<file path="src/rtl/pio_sm_scheduler.sv">
// PIO state-machine scheduler: per-SM run FSM, 16.8 fractional clock
// divider tick generation and registered restart strobes.
module pio_sm_scheduler #(
  parameter int NUM_SM = 4,
  parameter int INT_W  = 16,
  parameter int FRAC_W = 8
) (
  input  logic                    clk,
  input  logic                    rst,
  input  logic [NUM_SM-1:0]       sm_enable,
  input  logic [NUM_SM-1:0]       sm_restart,
  input  logic [NUM_SM-1:0]       clkdiv_restart,
  input  logic [NUM_SM-1:0]       clkdiv_wr,
  input  logic [INT_W+FRAC_W-1:0] clkdiv_data,
  output logic [NUM_SM-1:0]       sm_tick,
  output logic [NUM_SM-1:0]       sm_restart_out,
  output logic [NUM_SM-1:0]       sm_running
);

  localparam int DW = INT_W + FRAC_W;

  typedef enum logic {
    OFF = 1'b0,
    RUN = 1'b1
  } state_t;

  localparam logic [DW-1:0] DIV_RST =
    {{(INT_W-1){1'b0}}, 1'b1, {FRAC_W{1'b0}}};

  for (genvar i = 0; i < NUM_SM; i++) begin : g_sm
    state_t            st_q, st_d;
    logic              rso_q, rso_d;
    logic [INT_W:0]    cnt_q, cnt_d;
    logic [FRAC_W-1:0] facc_q, facc_d;
    logic [DW-1:0]     div_q, div_d;
    logic [DW-1:0]     pend_q, pend_d;
    logic              pv_q, pv_d;
    logic [DW-1:0]     eff;
    logic [INT_W:0]    int_eff;
    logic [FRAC_W:0]   sum;
    logic              run, reload;

    assign run    = (st_q == RUN);
    assign reload = run & (cnt_q == '0);
    // A pending divisor takes over at the reload that starts the next period.
    assign eff    = pv_q ? pend_q : div_q;
    assign int_eff = (eff[DW-1:FRAC_W] == '0) ?
                     {1'b1, {INT_W{1'b0}}} :
                     {1'b0, eff[DW-1:FRAC_W]};
    assign sum    = {1'b0, facc_q} + {1'b0, eff[FRAC_W-1:0]};

    assign sm_tick[i]        = reload & ~rso_q;
    assign sm_restart_out[i] = rso_q;
    assign sm_running[i]     = run;

    always_comb begin
      st_d   = sm_enable[i] ? RUN : OFF;
      rso_d  = sm_restart[i];
      cnt_d  = cnt_q;
      facc_d = facc_q;
      div_d  = div_q;
      pend_d = pend_q;
      pv_d   = pv_q;

      if (clkdiv_wr[i] && (!run || clkdiv_restart[i])) begin
        div_d = clkdiv_data;
        pv_d  = 1'b0;
      end else begin
        if ((reload || !run) && pv_q) begin
          div_d = pend_q;
          pv_d  = 1'b0;
        end
        if (clkdiv_wr[i]) begin
          pend_d = clkdiv_data;
          pv_d   = 1'b1;
        end
      end

      if (clkdiv_restart[i] || (!run && sm_enable[i])) begin
        cnt_d  = '0;
        facc_d = '0;
      end else if (reload) begin
        cnt_d  = int_eff + {{INT_W{1'b0}}, sum[FRAC_W]}
                 - {{INT_W{1'b0}}, 1'b1};
        facc_d = sum[FRAC_W-1:0];
      end else if (run) begin
        cnt_d = cnt_q - {{INT_W{1'b0}}, 1'b1};
      end
    end

    always_ff @(posedge clk or posedge rst) begin
      if (rst) begin
        st_q   <= OFF;
        rso_q  <= 1'b0;
        cnt_q  <= '0;
        facc_q <= '0;
        div_q  <= DIV_RST;
        pend_q <= '0;
        pv_q   <= 1'b0;
      end else begin
        st_q   <= st_d;
        rso_q  <= rso_d;
        cnt_q  <= cnt_d;
        facc_q <= facc_d;
        div_q  <= div_d;
        pend_q <= pend_d;
        pv_q   <= pv_d;
      end
    end
  end

endmodule
</file>
<file path="config.mk">
export PLATFORM = asap7
export DESIGN_NAME = pio_sm_scheduler
export DESIGN_NICKNAME = d
export VERILOG_FILES = /design/src/rtl/pio_sm_scheduler.sv
export SDC_FILE = /design/constraint.sdc
export NUM_CORES = 1
export LEC_CHECK = 0
export ABC_AREA = 1
export BUFFER_PORTS_ARGS = -buffer_cell BUFx2_ASAP7_75t_R
export CORE_MARGIN = 1.2
export CORE_UTILIZATION = 60
export CORNER = TC
export DETAILED_ROUTE_END_ITERATION = 7
export MAX_ROUTING_LAYER = M5
export PLACE_DENSITY = 0.79
export SYNTH_ARGS = -nofsm -noshare
export SYNTH_HDL_FRONTEND = slang
export SYNTH_SLANG_ARGS = --single-unit
</file>
<file path="constraint.sdc">
# times in ps, capacitances in fF
create_clock -name clk -period 1640 [get_ports clk]
set_input_delay 246 -clock clk [delete_from_list [all_inputs] [get_ports clk]]
set_output_delay 246 -clock clk [all_outputs]
set_load 2 [all_outputs]
</file>
### Word-level counts from Yosys, hierarchy flattened

Cells that the tools add are included.

* add/sub/neg operators: 16
* $mul: 0
* divide/modulo/power cells: 0
* order comparisons: 0
* equal/unequal tests: 0
* shifts and indexed selects: 0
* muxes and demuxes: 52
* bitwise gates (word level): 16
* reduce and logical (&&, ||, !) cells: 56

Operators with widths (count)
* $mux 24: 12
* $mux 17: 16
* $sub 17x1->17 const B: 8
* $add 17x1->17: 4
* $logic_not 17->1: 4
* $logic_not 16->1: 4
* $mux 8: 8
* $add 8x8->9: 4
* $reduce_bool 3->1: 8
* $mux 1: 16
* $reduce_bool 2->1: 8
* $logic_and 1x1->1: 12
* $logic_or 1x1->1: 12
* $and 1x1->1: 8
* $not 1->1: 8
* $reduce_and 2->1: 4
* $logic_not 1->1: 4

* flip-flop bits (word level): 304
* latch bits: 0
* bits in writable memories: 0
* ROM bits: 0
* output and inout bits: 12
* word-level logic and storage cells: 168
* memories: 0

### Depth between registers and ports, before layout

Gate-level depths: netlist (run 1).

* word-level depth: 7
* depth in mapped cells: 18
* depth with buffers taken out: 15

### Worst setup path before layout (run 1)

Ideal clock, no wire load.

* kind: register to output
* from: reg g_sm[0].cnt_q[0]
* to: out sm_tick[0]
* arrival: 358.1 ps
* setup slack: 1035.9 ps
* stages on the path, launching flop included: 12
* cells stage by stage: DFFASRHQNx1 -> NAND2x2 -> NOR2x2 -> NAND3x2 -> NOR2x2 -> NAND3x2 -> NOR3x2 -> NAND3x2 -> NOR2x2 -> NAND2x2 -> BUFx4f -> NOR2x1

* longest elaborated chain between the ends: 3

RTL lines
* start: declaration: RTL line 33 `logic [INT_W:0] cnt_q, cnt_d;`
* start signal: assignment: RTL line 103 `cnt_q <= cnt_d;`
* $logic_not 17->1: RTL line 44 `assign reload = run & (cnt_q == '0);`
* $and 1x1->1: RTL line 44
* $and 1x1->1: RTL line 52 `assign sm_tick[i] = reload & ~rso_q;`
* end: declaration: RTL line 15 `output logic [NUM_SM-1:0] sm_tick,`

No other way between the ends.

### Worst setup path in the final report (run 1)

* from: reg g_sm[2].cnt_q[0]
* to: out sm_tick[2]

* longest elaborated chain between the ends: 3

RTL lines (RTL line)
* start: declaration: 33
* start signal: assignment: 103
* $logic_not 17->1: 44
* $and 1x1->1: 44
* $and 1x1->1: 52

No other way between the ends.

==> results of run 1 <==
[area by class of cell]
type | instances | share of cell area
multi-input cells | 1647 | 0.521
flip-flops and latches | 304 | 0.349
tie cells | 304 | 0.0403
inverters | 275 | 0.0369
clock buffers | 28 | 0.0209
repair buffers | 67 | 0.0159
well taps | 166 | 0.0147
clock inverters | 3 | 0.000883
[registers in the layout, summed over array words and instances (netlist names)]
signal,count
g_sm.div_q,96
g_sm.cnt_q,68
g_sm.pend_q,96
g_sm.pv_q,4
g_sm.rso_q,4
g_sm.run,4
g_sm.facc_q,32
[Yosys cell counts, drive strengths merged]
master / n / share of area
AND4: 7 / 0.0024
XNOR2: 22 / 0.011
OA21: 70 / 0.023
OR2: 18 / 0.0051
INV: 275 / 0.039
OAI22: 43 / 0.020
AOI211: 3 / 0.0017
NOR2: 357 / 0.10
AND5: 1 / 0.00038
BUF: 111 / 0.030
XOR2: 38 / 0.020
TIEHI: 1 / 0.00014
FA: 8 / 0.0053
NAND3: 43 / 0.026
AO21: 252 / 0.071
AND2: 98 / 0.028
NOR3: 25 / 0.015
AND3: 30 / 0.0085
AOI21: 90 / 0.034
OR4: 12 / 0.0040
OAI21: 213 / 0.080
NAND2: 315 / 0.098
OR3: 2 / 0.00057
DFFASRHQN: 304 / 0.37
[layout by cell type (no fill, tap or decap), types with 2 or more instances in the layout]
cell type and instances:
OA21x2 70, NAND3x2 8, INVx3 3, NAND3x1 35, OAI22x1 43, AO21x1 252, NOR3x1 21, NOR3x2 4
NAND2x2 47, XNOR2x2 22, XOR2x2 38, OR3x1 2, BUFx6f 3, BUFx16f 16, DFFASRHQNx1 304, AND4x1 6
BUFx2 57, NAND2x1 268, OAI21x1 213, OR2x2 18, NOR2x1 349, TIEHIx1 304, AOI21x1 90, INVx1 268
AND3x1 30, FAx1 8, BUFx3 11, INVx2 5, AND2x2 98, BUFx10 3, NOR2x2 8, BUFx8 5
AOI211x1 3, OR4x1 12
[metal layers]
metal  vias to the layer above  wire, um  track usage
M7                           -         0            -
M6                           0         0            -
M5                           0        81       0.0139
M4                          58       544       0.0124
M3                        1027      3050        0.239
M2                       11406      2100        0.270
M1                        7723         -            -
[worst paths after layout]
| kind | start | end | slack [ps] | cells past startpoint |
|---|---|---|---|---|
| min in group asynchronous | rst | g_sm[0].cnt_q[10]$_DFFE_PP0P_ | 181 | 2 |
| max | g_sm[2].cnt_q[0]$_DFFE_PP0P_ | sm_tick[2] | 851 | 8 |
| min reg2reg | g_sm[2].div_q[0]$_DFFE_PP0P_ | g_sm[2].div_q[0]$_DFFE_PP0P_ | 55 | 1 |
| max in group asynchronous | rst | g_sm[2].div_q[8]$_DFFE_PP1P_ | 1221 | 3 |
| max reg2reg | g_sm[3].pv_q$_DFFE_PP0P_ | g_sm[3].cnt_q[12]$_DFFE_PP0P_ | 1072 | 16 |
| min | g_sm[2].div_q[0]$_DFFE_PP0P_ | g_sm[2].div_q[0]$_DFFE_PP0P_ | 55 | 1 |
[cells by family after synthesis]
group | after synthesis | share of synthesized area
compound gates | 671 | 0.231
xor+xnor | 60 | 0.0312
simple gates | 908 | 0.290
flops | 304 | 0.373
other cells | 1 | 0.000142
buf+inv | 386 | 0.0692
fa+ha+maj | 8 | 0.00529
[stage by stage]
stage	hold WS, ps	util
6_report	54.9	0.651
5_1_grt	55.7	0.651
4_1_cts	55.2	0.651
3_5_place_dp	55.7	0.637
3_3_place_gp	55.3	0.637
2_1_floorplan	53.6	-
[power groups by stage]
stage	logic, mW	clock network (mW)	registers, mW
after floorplan	0.307	0	0.262
after global placement	0.329	0	0.264
after detailed placement	0.335	0	0.265
after CTS	0.336	0.168	0.261
after global routing	0.352	0.175	0.264
final	0.336	0.167	0.261
==> impl_metrics.ini, run 1 <==
[run_status]
failed_checks = max-slew violations
status = finished, violations left

[power_and_ir_drop]
ir_drop_uv = 890
internal-power_mw = 0.443
finalPower_mw = 0.763
p_leak_nw = 209
pwr-share-clk = 0.218
switching_power_mw = 0.320
p_comb_frac = 0.440
power_density_mw_per_mm2 = 2310
swShare = 0.420
p_seq_frac = 0.342

[synth]
ys_ff_latch = 304
yosysWarnings = 1
synth_area_um2 = 309
synthCells = 2338
synth.yosys.seq_area_share = 0.373
avgSynthCellArea_um2 = 0.132
synth.distinct_cells = 35

[timing]
finalHoldViolCount = 0
fin_worst_skew_ps = 11.0
rsz0062_at_grt = no
fin_ws_ps = 851
period_needed_ps = 789
maxSlewHeadroom = -0.0526
clock.fmax_mhz = 1270
period_share = 0.481
drv_slew = 20
setup_tns_ps = 0
setup_viol = 0
tightest_slew_ps = 337

[clocking]
max-clock-path-buffers = 3
clk_latency_ps = 92
cts_setup_buffers = 0
htreeDepth = 1
cts_tree = done
cts.root.buffer_cell = BUFx8
cts_hold_buf = 0
clock_sinks = 304
cts_resized = 0
cts_made_buffers = 19
cts.clk_slew.worst_paths_ps = 16

[placement]
dp_cells = 2763
pre_cts_slack_ps = 935
io_buffers = 53
place.gp.congestion = 0.627
placed_area_um2 = 323
hpwl_mm = 4.10

[setup_path]
cp_cell_sequence = AND4x2, NAND3x1, NOR3x1, NAND3x1, NOR3x1, NAND3x1, NOR2x1, BUFx2
crit_top_cell = NAND3x1
critPathArrivalTime_ps = 543
cp-end-kind = primary output
cp_slowest_stage_delay_ps = 122
critPathLaunchType = register
cpLargestDelayFamily = simple AND/OR/NAND/NOR gates
worstPathRequired_ps = 1394
critPathMaxFanout = 20
path_buf_inv = 1
critPathSlowestCell = NAND3x1
criticalPathCategory = register to primary output

[die]
num_io_pins = 54
die_h_um = 25.1
dieWidth_um = 25.1
placementRows = 83
coreArea_um2 = 507
start_util = 0.609
dieArea_um2 = 629

[grt]
grt_pass1_wl_mm = 9.43
grt_overflow = 0
grt.total_usage = 0.144
grt_pass1_vias = 18798
grt_max_degree = 100

[routing]
drtIter0Drc = 410
drt_wl_total_mm = 5.77
drc_errors = 0
ant_nets = 0
vias = 20214
via_per_inst = 7.23
first_pass_iters = 4
drt-wirelength-per-cell_um = 2.06

[finish]
fin_nets = 2668
fin_cells = 2794
areaGrowthSynthToFinish_pct = 6.92
design_area_um2 = 330
multi_input_area_um2 = 172
drive_gt1_frac = 0.159
num-fill-cells = 2648
num_antenna_cells = 0
seq_area_um2 = 115

[worst_hold_path]
min_path_type = register to register

[run]
drv_cap = 0
Power figures use the tool's default switching activity.
==> run 2: changes to the inputs <==
==> constraint.sdc (replaced) <==
# times in ps, capacitances in fF
create_clock -name clk -period 830 [get_ports clk]
set_input_delay 124.5 -clock clk [delete_from_list [all_inputs] [get_ports clk]]
set_output_delay 124.5 -clock clk [all_outputs]
set_load 2 [all_outputs]
==> run 2 against run 1 <==
Net effect:
- the flow now finishes without violations
- flip-flop and latch count stayed put
- global-route usage decreased by 0.23 points
- worst hold slack lost 23 ps
- critical path type unchanged
- largest cell class unchanged
==> impl_metrics.ini, run 2 (synthesis results as in run 1) <==
[setup_path]
critPathMaxFanout = 14
critPathLaunchType = register
cpLargestDelayFamily = simple AND/OR/NAND/NOR gates
criticalPathCategory = register to primary output
cp_slowest_stage_delay_ps = 82
cp-end-kind = primary output
critPathSlowestCell = DFFASRHQNx1
cp_cell_sequence = NAND2x2, NOR2x2, NAND3x2, NOR2x2, NAND3x2, NOR3x2, NAND3x2, NOR2x2, NAND2x2, NOR2x1, BUFx2
worstPathRequired_ps = 706
path_buf_inv = 1
critPathArrivalTime_ps = 497

[clocking]
max-clock-path-buffers = 3
cts_tree = done
cts.clk_slew.worst_paths_ps = 17
cts_hold_buf = 0
htreeDepth = 1
cts_setup_buffers = 0
cts_resized = 0
cts.root.buffer_cell = BUFx8
clk_latency_ps = 93
clock_sinks = 304
cts_made_buffers = 19

[finish]
areaGrowthSynthToFinish_pct = 7.01
multi_input_area_um2 = 172
seq_area_um2 = 115
fin_cells = 2797
fin_nets = 2669
final_common_cell = NOR2x1
drive_gt1_frac = 0.160
top_regs = g_sm.div_q x96, g_sm.pend_q x96, g_sm.cnt_q x68
num-fill-cells = 2623
design_area_um2 = 330
num_antenna_cells = 0
final_cell_mix = NOR2x1 (349), DFFASRHQNx1 (304), TIEHIx1 (304)

[run]
drv_cap = 0

[routing]
vias = 20318
ant_nets = 0
drt-wirelength-per-cell_um = 2.05
via_per_inst = 7.26
first_pass_iters = 4
drc_errors = 0
drtIter0Drc = 501
drt_wl_total_mm = 5.73

[timing]
fin_ws_ps = 209
rsz0062_at_grt = no
setup_viol = 0
period_share = 0.748
setup_tns_ps = 0
maxSlewHeadroom = 0.0847
tightest_slew_ps = 293
drv_slew = 0
fin_worst_skew_ps = 10.6
period_needed_ps = 621
clock.fmax_mhz = 1610
finalHoldViolCount = 0

[die]
dieWidth_um = 25.1
num_io_pins = 54
dieArea_um2 = 629
coreArea_um2 = 507
die_h_um = 25.1
placementRows = 83
start_util = 0.609

[power_and_ir_drop]
p_leak_nw = 210
ir_drop_uv = 2130
finalPower_mw = 1.51
power_density_mw_per_mm2 = 4580

[worst_hold_path]
min_path_type = input port to register

[grt]
grt_pass1_vias = 18672
grt_max_degree = 112
grt_overflow = 0
grt.total_usage = 0.141
grt_pass1_wl_mm = 9.27

[placement]
io_buffers = 53
place.gp.congestion = 0.627
pre_cts_slack_ps = 232
hpwl_mm = 4.11
dp_cells = 2764
placed_area_um2 = 323

[run_status]
status = finished, final reports clean
==> run 2: metrics by stage <==
| step | hold slack, ps | utilization |
|---|---|---|
| after global routing | 25.2 | 0.652 |
| after CTS | 28.0 | 0.652 |
| after global placement | 55.1 | 0.637 |
| final | 31.8 | 0.652 |
| after detailed placement | 55.6 | 0.637 |
| after floorplan | 53.6 | - |
==> run 2: routing by layer <==
| layer | global-route usage | up-vias | routed length (um) |
|---|---|---|---|
| M4 | 0.0150 | 69 | 524 |
| M3 | 0.239 | 991 | 3040 |
| M5 | 0.0116 | 0 | 78 |
| M6 | - | 0 | 0 |
| M2 | 0.260 | 11533 | 2080 |
| M7 | - | - | 0 |
| M1 | - | 7725 | - |
==> run 2: worst paths after layout <==
| kind | slack (ps) | to | start | cells after the start |
|---|---|---|---|---|
| min in group asynchronous | 41 | g_sm[0].rso_q$_DFF_PP0_ | rst | 2 |
| setup / recovery | 209 | sm_tick[0] | g_sm[0].cnt_q[0]$_DFFE_PP0P_ | 11 |
| hold reg to reg | 55 | g_sm[0].cnt_q[12]$_DFFE_PP0P_ | g_sm[0].cnt_q[12]$_DFFE_PP0P_ | 1 |
| setup reg to reg | 223 | g_sm[2].cnt_q[7]$_DFFE_PP0P_ | g_sm[2].pv_q$_DFFE_PP0P_ | 13 |
| max in group asynchronous | 521 | g_sm[0].div_q[8]$_DFFE_PP1P_ | rst | 3 |
| hold / removal | 32 | g_sm[3].rso_q$_DFF_PP0_ | sm_restart[3] | 1 |
==> run 2: where the power goes <==
group	switching [mW]	internal [mW]
combinational	0.400	0.262
sequential	0.0773	0.439
clock	0.164	0.170
total	0.641	0.871
==> run 2: cell type report <==
class                   instances  area share
multi-input cells            1647       0.521
flip-flops and latches        304       0.349
tie cells                     304      0.0402
inverters                     275      0.0370
clock buffers                  23      0.0195
repair buffers                 68      0.0160
well taps                     166      0.0147
clock inverters                10     0.00287
==> run 2: worst reg2reg max path, stage by stage, from the launching register on <==
cell and delay (ps):
DFFASRHQNx1 131, INVx2 89, AO21x1 59, NOR2x1 18, FAx1 40, NAND2x1 27, OAI21x1 16, AOI21x1 26
AOI211x1 56, NAND2x1 37, NOR2x1 24, XOR2x2 38, OAI21x1 11, OAI21x1 10
==> run 3: changes to the inputs <==
==> constraint.sdc (replaced) <==
# times in ps, capacitances in fF
create_clock -name clk -period 600 [get_ports clk]
set_input_delay 90 -clock clk [delete_from_list [all_inputs] [get_ports clk]]
set_output_delay 90 -clock clk [all_outputs]
set_load 2 [all_outputs]
==> run 3 against run 2 <==
Net effect:
- sequential power grew 39%
- global-route usage grew 0.53 points
- via count shrank 0.31%
- sequential share of layout area shrank 0.30 points
- count of clock-buffer cells in the layout grew 3
- clock skew shrank 0.54 ps
- die area is the same
- worst setup slack lost 170 ps
- non-clock buffer count grew 24
- critical path depth shrank 3
- design area grew 0.88%
- flip-flop and latch count is the same
- largest power group unchanged
==> impl_metrics.ini, run 3 (synthesis results as in run 1) <==
[run_status]
status = finished, final reports clean

[timing]
fin_worst_skew_ps = 10.1
period_share = 0.943
tightest_slew_ps = 260
maxSlewHeadroom = 0.187
finalHoldViolCount = 0
setup_tns_ps = 0
period_needed_ps = 566
setup_viol = 0
fin_ws_ps = 34.0
drv_slew = 0
rsz0062_at_grt = no
clock.fmax_mhz = 1770

[die]
dieWidth_um = 25.1
placementRows = 83
die_h_um = 25.1
start_util = 0.609
coreArea_um2 = 507
dieArea_um2 = 629
num_io_pins = 54

[placement]
pre_cts_slack_ps = 109
io_buffers = 53
hpwl_mm = 4.34
placed_area_um2 = 325
place.gp.congestion = 0.630
dp_cells = 2779

[routing]
drt-wirelength-per-cell_um = 2.09
via_per_inst = 7.18
drtIter0Drc = 457
vias = 20256
first_pass_iters = 4
drc_errors = 0
ant_nets = 0
drt_wl_total_mm = 5.88

[grt]
use_m2 = 0.266
m4_usage = 0.0135
grt-busiest-layer = M2
grt.total_usage = 0.147
grt_max_degree = 121
grt_overflow = 0
use_m3 = 0.248
grt_pass1_wl_mm = 9.56
grt_pass1_vias = 19084

[finish]
fin_cells = 2822
top_regs = g_sm.div_q x96, g_sm.pend_q x96, g_sm.cnt_q x68
drive_gt1_frac = 0.168
final_cell_mix = NOR2x1 (349), DFFASRHQNx1 (304), TIEHIx1 (304)
num_antenna_cells = 0
seq_area_um2 = 115
areaGrowthSynthToFinish_pct = 7.95
final_core_util = 0.657
num-fill-cells = 2638
fin_nets = 2693
multi_input_area_um2 = 172
design_area_um2 = 333
final_common_cell = NOR2x1

[setup_path]
worstPathRequired_ps = 510
criticalPathCategory = register to primary output
critPathMaxFanout = 19
ff2ff_setup_slack_ps = 98
cp-end-kind = primary output
critPathLaunchType = register
critPathArrivalTime_ps = 476

[power_and_ir_drop]
p_leak_nw = 214
ir_drop_uv = 2730
power_density_mw_per_mm2 = 6340

[run]
drv_cap = 0

[worst_hold_path]
min_path_type = input port to asynchronous set/reset pin

[clocking]
cts.clk_slew.worst_paths_ps = 21
htreeDepth = 1
max-clock-path-buffers = 3
clock_sinks = 304
cts_tree = done
cts.root.buffer_cell = BUFx8
clk_latency_ps = 92
cts_made_buffers = 19
run 3: through the flow:
stage / hold slack [ps] / power, mW
after global placement: 55.3 / 1.63
after CTS: 3.00 / 2.12
final: 7.21 / 2.11
after floorplan: 53.6 / 1.55
after global routing: 1.89 / 2.19
after detailed placement: 55.6 / 1.65
run 3: critical path, stage by stage (launching register included):
cell	delay (ps)
DFFASRHQNx1	78
AND4x1	45
NAND3x1	29
NOR3x1	33
NAND3x1	31
NOR3x1	37
NAND3x2	71
NOR2x1	24
BUFx2	27
run 3: routing by layer:
layer	vias to the layer above	wire length [um]
M1	7775	-
M2	11419	2080
M3	987	3130
M4	75	541
M5	0	134
M6	0	0
M7	-	0
run 3: repair_timing:
item / 4_1_cts / 5_1_grt
hold endpoints to repair: 6 / 0
setup buffers: 0 / 2
gates resized for setup: 0 / 0
hold buffers: 6 / 0
setup endpoints to repair: 0 / 1
run 3: cell type report:
class / count / share of cell area
clock inverter: 8 / 0.00241
timing repair buffer: 92 / 0.0237
tie: 304 / 0.0399
sequential: 304 / 0.346
clock buffer: 26 / 0.0207
tap: 166 / 0.0145
inverter: 275 / 0.0367
multi-input combinational: 1647 / 0.516
run 3: final timing paths:
kind / start / to / cells past startpoint
worst max-delay path: g_sm[1].cnt_q[3]$_DFFE_PP0P_ / sm_tick[1] / 8
worst min-delay path: rst / g_sm[0].rso_q$_DFF_PP0_ / 2
worst max register to register: g_sm[1].pv_q$_DFFE_PP0P_ / g_sm[1].cnt_q[8]$_DFFE_PP0P_ / 13
worst min register to register: g_sm[2].div_q[2]$_DFFE_PP0P_ / g_sm[2].div_q[2]$_DFFE_PP0P_ / 1
max in group asynchronous: rst / g_sm[1].run$_DFF_PP0_ / 4
min in group clk: sm_enable[2] / g_sm[2].run$_DFF_PP0_ / 1
run 3: report_power, final:
group | internal, mW | switching, mW | total, mW
logic | 0.367 | 0.558 | 0.925
registers | 0.607 | 0.109 | 0.716
clock network | 0.248 | 0.225 | 0.473
